## src/rtl/exp_table_store.sv

```systemverilog
// exp_table_store: double-buffered 64-entry table. It fills the inactive bank from the
// exp-sigma write stream, commits the table when it is complete, and publishes the table sum.
//   CLK/RST_N    clock, synchronous active-low reset
//   iData/iAddr  write data and index, qualified by iValid
//   iDone        end-of-table strobe
//   iRdAddr      read index into the committed bank
//   oRdData      registered read data (1-cycle latency)
//   oTableReady  a table has been committed since reset
//   oSum         sum of the committed table
//   oCommit      one-cycle commit pulse
//   oErr         one-cycle pulse when iDone arrives with missing entries
module exp_table_store #(
    parameter int DEPTH_LOG2 = 6,
    parameter int DATA_W     = 17,
    parameter int SUM_W      = 23
) (
    input  logic                  CLK,
    input  logic                  RST_N,
    input  logic [DATA_W-1:0]     iData,
    input  logic [DEPTH_LOG2-1:0] iAddr,
    input  logic                  iValid,
    input  logic                  iDone,
    input  logic [DEPTH_LOG2-1:0] iRdAddr,
    output logic [DATA_W-1:0]     oRdData,
    output logic                  oTableReady,
    output logic [SUM_W-1:0]      oSum,
    output logic                  oCommit,
    output logic                  oErr
);
    localparam int DEPTH = 1 << DEPTH_LOG2;
    typedef enum logic [1:0] {FILL, COMMIT, ERROR} state_t;
    state_t            state;
    logic              act;
    logic [DEPTH-1:0]  mask, mask_w;
    logic [SUM_W-1:0]  acc, acc_w;
    logic [DATA_W-1:0] mem [0:1][0:DEPTH-1];
    logic [DATA_W-1:0] old_val;
    logic              clr, wr_bank, rd_bank;
    // In COMMIT, act flips at the end of the cycle. Writes in that cycle therefore go to
    // the bank that is about to become inactive, and reads already see the new table.
    always_comb begin
        clr     = state != FILL;
        wr_bank = (state == COMMIT) ? act : ~act;
        rd_bank = (state == COMMIT) ? ~act : act;
        old_val = mem[wr_bank][iAddr];
        // A duplicate write replaces the earlier value in the sum. The bank itself holds that old value.
        mask_w  = (clr ? '0 : mask) | ({{(DEPTH-1){1'b0}}, iValid} << iAddr);
        acc_w   = (clr ? '0 : acc)
                + (iValid ? SUM_W'(iData) - ((!clr && mask[iAddr]) ? SUM_W'(old_val) : '0) : '0);
    end
    always_ff @(posedge CLK)
        if (RST_N && iValid) mem[wr_bank][iAddr] <= iData;
    always_ff @(posedge CLK) begin
        if (!RST_N) begin
            state       <= FILL;
            act         <= 1'b0;
            mask        <= '0;
            acc         <= '0;
            oSum        <= '0;
            oTableReady <= 1'b0;
            oCommit     <= 1'b0;
            oErr        <= 1'b0;
            oRdData     <= '0;
        end else begin
            // The completeness check counts a write that arrives in the same cycle as iDone.
            state       <= (state == FILL && iDone) ? ((&mask_w) ? COMMIT : ERROR) : FILL;
            act         <= act ^ (state == COMMIT);
            mask        <= mask_w;
            acc         <= acc_w;
            oSum        <= (state == COMMIT) ? acc : oSum;
            oTableReady <= oTableReady | (state == COMMIT);
            oCommit     <= state == COMMIT;
            oErr        <= state == ERROR;
            oRdData     <= mem[rd_bank][iRdAddr];
        end
    end
endmodule

```

## config.mk

```make
export PLATFORM = asap7
export DESIGN_NAME = exp_table_store
export DESIGN_NICKNAME = d
export VERILOG_FILES = /design/src/rtl/exp_table_store.sv
export SDC_FILE = /design/constraint.sdc
export NUM_CORES = 2
export LEC_CHECK = 0
export BUFFER_PORTS_ARGS = -buffer_cell BUFx2_ASAP7_75t_R
export CAP_MARGIN = 20
export CORE_MARGIN = 2.5
export CORE_UTILIZATION = 50
export CORNER = BC
export CTS_BUF_LIST = BUFx4_ASAP7_75t_R BUFx8_ASAP7_75t_R
export CTS_CLUSTER_DIAMETER = 15
export DETAILED_ROUTE_END_ITERATION = 8
export HOLD_SLACK_MARGIN = 5.0
export PLACE_DENSITY_LB_ADDON = 0.15
export SLEW_MARGIN = 20
export SYNTH_ARGS = -nofsm -noshare
export SYNTH_HDL_FRONTEND = slang
export SYNTH_SLANG_ARGS = --single-unit
```

## constraint.sdc

```tcl
# times in ps, capacitances in fF
create_clock -name CLK -period 860 [get_ports CLK]
set_clock_uncertainty 5 [all_clocks]
set_input_delay 86 -clock CLK [delete_from_list [all_inputs] [get_ports CLK]]
set_output_delay 86 -clock CLK [all_outputs]
set_load 0.5 [all_outputs]
```

**Word level (Yosys, flattened, before mapping)**

Memory sizes are Yosys's and may differ from the RTL's.
Index checks and enable logic that the tools add are counted.

- Bits in registers: 133
- Bits in writable memories: 2176
- Bits of input ports: 33
- Output and inout port bits: 43
- Word-level logic and storage cells: 53
- Memories kept: 1

- $add $sub $neg: 2
- Order comparisons: 4
- Eq/ne operators: 2
- Shift operators: 1
- Multiplexer cells: 19
- Bitwise operators: 6
- Reduce and logical (&&, ||, !) cells: 9

Memory list:

| memory | words | width | rd ports | clocked after Yosys merged registers in | wr ports | line | RTL |
|---|---|---|---|---|---|---|---|
| mem | 2 | 1088 | 2 | 0 | 1 | 36 | `logic [DATA_W-1:0] mem [0:1][0:DEPTH-1];` |

Operator list:

| kind | number |
|---|---|
| 1088-bit two-way mux | 1 |
| 17-bit binary-select mux with 6-bit select | 2 |
| 17-bit demux with 6-bit select | 1 |
| 17-bit two-way mux | 6 |
| 64-bit two-way mux | 1 |
| 64-bit OR | 1 |
| 64-bit AND reduction | 1 |
| 1-bit by 6-bit left shift with 64-bit output | 1 |
| 23-bit two-way mux | 2 |
| 23-bit adder | 1 |
| 17-bit by 17-bit subtractor with 18-bit output | 1 |
| 7-bit >= comparator, second input constant | 2 |
| 6-bit NOT with 7-bit output | 2 |
| 6-bit by 7-bit less-than comparator with 1-bit output, second input constant | 1 |
| 7-bit by 1-bit less-than comparator with 1-bit output, second input constant | 1 |
| 1-bit binary-select mux with 6-bit select | 1 |
| 1-bit logical AND | 4 |
| 1-bit two-way mux | 4 |
| 2-bit by 1-bit equality test with 1-bit output, second input constant | 1 |
| 2-bit equality test, second input constant | 1 |
| 2-bit zero test | 1 |
| 2-bit two-way mux | 1 |
| 2-bit AND reduction | 1 |
| 2-bit nonzero test | 1 |
| 4 further kinds | 4 |

**Longest topological paths before layout**

An unclocked memory read counts as a cell.

- Depth after elaboration: 10
- Mapped depth: 31
- Gate-level depth less buffers: 25

**Least setup slack after synthesis**

OpenSTA, ideal clock, no wires.

- Path type: input -> register
- From: input iAddr[0]
- To: register acc[19]
- Setup time: 15.1 ps
- Data arrival time: 635.3 ps
- Data required time: 839.9 ps
- Setup slack: 204.6 ps
- Stages: 26
- Buffers on the path: 6
- Path through: BUFx3 > BUFx3 > BUFx2 > AND4x1 > AOI211x1 > AND3x1 > OA22x2 > AO31x2 > BUFx2 > BUFx2 > OR3x1 > FAx1 > INVx1 > OR3x1 > AO21x1 > AND4x1 > AO31x2 > AO221x1 > BUFx3 > AOI22x1 > AND5x1 > AO221x1 > AOI211x1 > AOI21x1 > AND5x1 > AO211x2

- Longest elaborated chain between the ends: 8
- Elaborated cells on any way between the ends: 11
- Classes of those cells: 2 x add/sub; 7 x mux; 1 x bitwise; 1 x reduce/logical

Ends and longest elaborated chain:

| item | line | RTL |
|---|---|---|
| from (decl) | 20 | `input logic [DEPTH_LOG2-1:0] iAddr,` |
| 6-bit NOT with 7-bit output (not written as such) | 45 | `old_val = mem[wr_bank][iAddr];` |
| 17-bit binary-select mux with 6-bit select | 45 |  |
| 17-bit two-way mux (not written as such) (2 in series) | 45 |  |
| 17-bit two-way mux * | 49 | `+ (iValid ? SUM_W'(iData) - ((!clr && mask[iAddr]) ? SUM_W'(old_val) : '0) : '0);` |
| 17-bit by 17-bit subtractor with 18-bit output * | 49 |  |
| 23-bit two-way mux * | 49 |  |
| 23-bit adder * | 49 |  |
| to (signal assigned) | 69 | `acc <= acc_w;` |
| to (decl) | 35 | `logic [SUM_W-1:0] acc, acc_w;` |

Mark *: on every way between the ends. The rest lies on a longest branch, timed or not. The select of a mux whose other input is x is not followed.
A chain may end at the register's enable or synchronous reset.

**Worst setup path after layout**

- From: register act
- To: register acc[22]

- Longest elaborated chain between the ends: 10

Ends and longest elaborated chain:

| item | line | RTL |
|---|---|---|
| from (decl) | 33 | `logic act;` |
| from (signal assigned) | 67 | `act <= act ^ (state == COMMIT);` |
| 1-bit NOT | 43 | `wr_bank = (state == COMMIT) ? act : ~act;` |
| 1-bit two-way mux * | 43 |  |
| memory read 2 x 1088 bit * | - |  |
| 17-bit binary-select mux with 6-bit select * | 45 |  |
| 17-bit two-way mux (not written as such) * (2 in series) | 45 |  |
| 17-bit two-way mux * | 49 |  |
| 17-bit by 17-bit subtractor with 18-bit output * | 49 |  |
| 23-bit two-way mux * | 49 |  |
| 23-bit adder * | 49 |  |

Marks and branches as above.

==> impl_metrics.tcl <==
set metrics [dict create \
    drive_gt1_share_pct 24.6 \
    cts_made_buffers 293 \
    synth_largest_area_cell "DFFHQNx1" \
    initial_core_util_pct 50.3 \
    hold_path_class "in2reg" \
    insertion_delay_ps 110 \
    first_pass_iters 5 \
    worstSetupPathType "reg2reg" \
    multi_input_area_sq_um 1260 \
    relSlewSlack_pct 4.93 \
    required_ps 956 \
    r2r_slack_ps -8 \
    cts.sinks 2309 \
    cap_violations 0 \
    syn-num-nets 17629 \
    wirelength_um 77700 \
    drc 0 \
    die_height_um 69.8 \
    vias 178277 \
    min_path_cells 3 \
    die_x_um 69.8 \
    design.die.area_sq_um 4870 \
    setup_violations 4 \
    grt_pass1_wl_um 104000 \
    synthArstFlopShare_pct 0 \
    grt_max_degree 113 \
    first_global_vias 141875 \
    violations "negative setup slack" \
    status "finished with violations" \
    seq_area_frac_synth_pct 32.1 \
    nets 16459 \
    cts_root_buf "BUFx8" \
    critPathLaunchType "register" \
    hold_slack_ps 20.7 \
    syn-instance-count 17593 \
    cts_hold_buffers 10 \
    drtIter0Drc 5348 \
    synthToLayoutAreaGrowth_pct 0.495 \
    synth-seq-cells 2309 \
    finalCritPeriodShare_pct 101 \
    place_area_sq_um 2030 \
    syn_area_sq_um 2100 \
    grt_usage_pct 18.0 \
    final_cells 17358 \
    drv_slew 0 \
    avgSynthCellArea_sq_um 0.119 \
    place_congestion 0.657 \
    rsz0062_at_grt "false" \
    hold_viol_final 0 \
    min_to "mem[1][332]$_DFFE_PP_" \
    routedWlPerCell_um 4.48 \
    cts_tree "built" \
    overflow 0 \
    clkSlewWorstSetupHoldPaths_ps 12 \
    dp_hpwl_um 49800 \
    fillers 22304 \
    io_buffer_count 75 \
    cts_htree_levels 5 \
    end_kind "register" \
    post-route-min-period_ps 868 \
    cts_setup_buffers 0 \
    ys_top_cells_by_area "DFFHQNx1 32%, AO21x1 17%, NOR2x1 9.0%" \
    max_clock_freq_ghz 1.15 \
    yosys_warnings 1 \
    cts_resized 0 \
    clk_path_buf_depth 4 \
    reg2reg_depth 19 \
    ys_types 57 \
    regArea_sq_um 673 \
    timing.rr.start "act$_SDFF_PN0_" \
    netlist.area_leader.share_pct 32.1 \
    design_area_sq_um 2110 \
    ant_nets 0 \
    setup_tns_ps -22.6 \
    r2r-end "acc[22]$_SDFF_PN0_" \
    placedCellCount 16828 \
    leakagePower_nw 1460 \
    rows 239 \
    worst_pin_slew_ps 304 \
    core_area_sq_um 4180 \
    power_density_nw_per_um2 4940 \
    hp-start "iData[9]" \
    crit_arrival_ps 964 \
    ioPinCount 76 \
    viasPerCell 10.3 \
    peakVddDrop_mv 2.74 \
    cp_max_fo 85 \
    synth-main-ff-cell "DFFHQNx1" \
    startpoint "act$_SDFF_PN0_" \
    finalWorstSetupSlack_ps -7.87 \
    diodes 0 \
    p_total_mw 10.4 \
]
worst max-delay path by stage:
stage	to	slack, ps	cells past startpoint
2_1_floorplan	acc[19]$_SDFF_PN0_	205	26
3_5_place_dp	acc[19]$_SDFF_PN0_	38	24
3_3_place_gp	acc[19]$_SDFF_PN0_	33	24
4_1_cts	acc[19]$_SDFF_PN0_	44	24
5_1_grt	acc[20]$_SDFF_PN0_	17	19
6_report	acc[22]$_SDFF_PN0_	-8	19
report_power, final:
group          leakage [nW]  total (mW)  internal, mW  switching (mW)
Combinational          1090        1.81         0.930           0.876
Sequential              302        4.79          4.49           0.300
Clock                  65.4        3.83          2.19            1.64
Total                  1460        10.4          7.60            2.81
layer usage:
| layer | part of all wire, % | GRT usage, % | wire length [um] |
|---|---|---|---|
| M2 | 32 | 38.9 | 24700 |
| M3 | 45 | 34.6 | 35200 |
| M4 | 18 | 9.18 | 13800 |
| M5 | 5.0 | 5.57 | 3900 |
| M6 | 0.12 | 0.0652 | 94 |
| M7 | 0.073 | 0.106 | 57 |
Yosys cell counts (all sizes together), types with 58 or more instances:
cell	n
OA21	910
BUF	2141
OA211	755
OAI22	83
AND4	460
OR4	236
DFFHQN	2309
OR3	442
OAI21	138
OA22	88
AOI211	118
AO211	58
NAND2	488
OR2	82
AND2	680
OA33	144
NOR2	2151
AO21	3992
AO221	132
AND3	1461
AOI21	205
INV	198
layout by cell type, fill, tap and decap left out, types with 235 or more instances in the layout:
cell / synthesis / layout
AND2x2: 679 / 679
AND3x1: 1459 / 1457
AND4x1: 460 / 460
AO21x1: 3991 / 3990
BUFx3: 89 / 459
BUFx8: 0 / 373
DFFHQNx1: 2309 / 2306
NAND2x1: 486 / 477
NOR2x1: 2149 / 2149
OA211x2: 755 / 755
OA21x2: 910 / 910
OR3x1: 442 / 441
OR4x1: 235 / 235
registers in the layout, indices dropped and copies added, names as in the netlist:
register	cells
act	1
mask	64
mem	2176
acc	23
oRdData	17
oTableReady	1
oErr	1
state	2
oCommit	1
oSum	23
layout make-up:
| cell class | count | share of cell area, % |
|---|---|---|
| multi-input combinational | 12945 | 59.6 |
| sequential | 2309 | 31.9 |
| clock buffer | 454 | 3.47 |
| timing repair buffer | 676 | 3.32 |
| tap | 719 | 0.994 |
| inverter | 198 | 0.426 |
| clock inverter | 57 | 0.225 |
worst max-delay path, cell delays in order, from the launching register on:
cell and delay [ps]:
DFFHQNx3 75, INVx5 30, AO21x2 65, NAND2x2 50, BUFx6f 38, OA211x2 72
OR3x1 21, AO32x1 30, OR4x1 47, AND3x1 34, OR4x1 44, NOR2x1 10
AO221x1 40, XNOR2x2 39, NAND3x1 18, AOI211x1 19, AO211x2 24, AO221x1 38
AND3x1 18, OR4x1 24
per-stage QoR:
stage / setup slack (ps) / utilization (%)
floorplan: 205 / -
global placement: 33.3 / 48.5
detailed placement: 37.7 / 48.6
CTS: 43.9 / 50.4
global route: 17.2 / 50.5
finish: -7.87 / 50.5
logic make-up after synthesis:
logic type,share of synthesized area [%]
flip-flops,32.1
buffers and inverters,8.02
AO/OA/AOI/OAI,33.3
adder cells (fa/ha/maj),0.0854
XOR/XNOR,0.353
AND/OR/NAND/NOR,26.2
(Power assumes the default switching activity.)
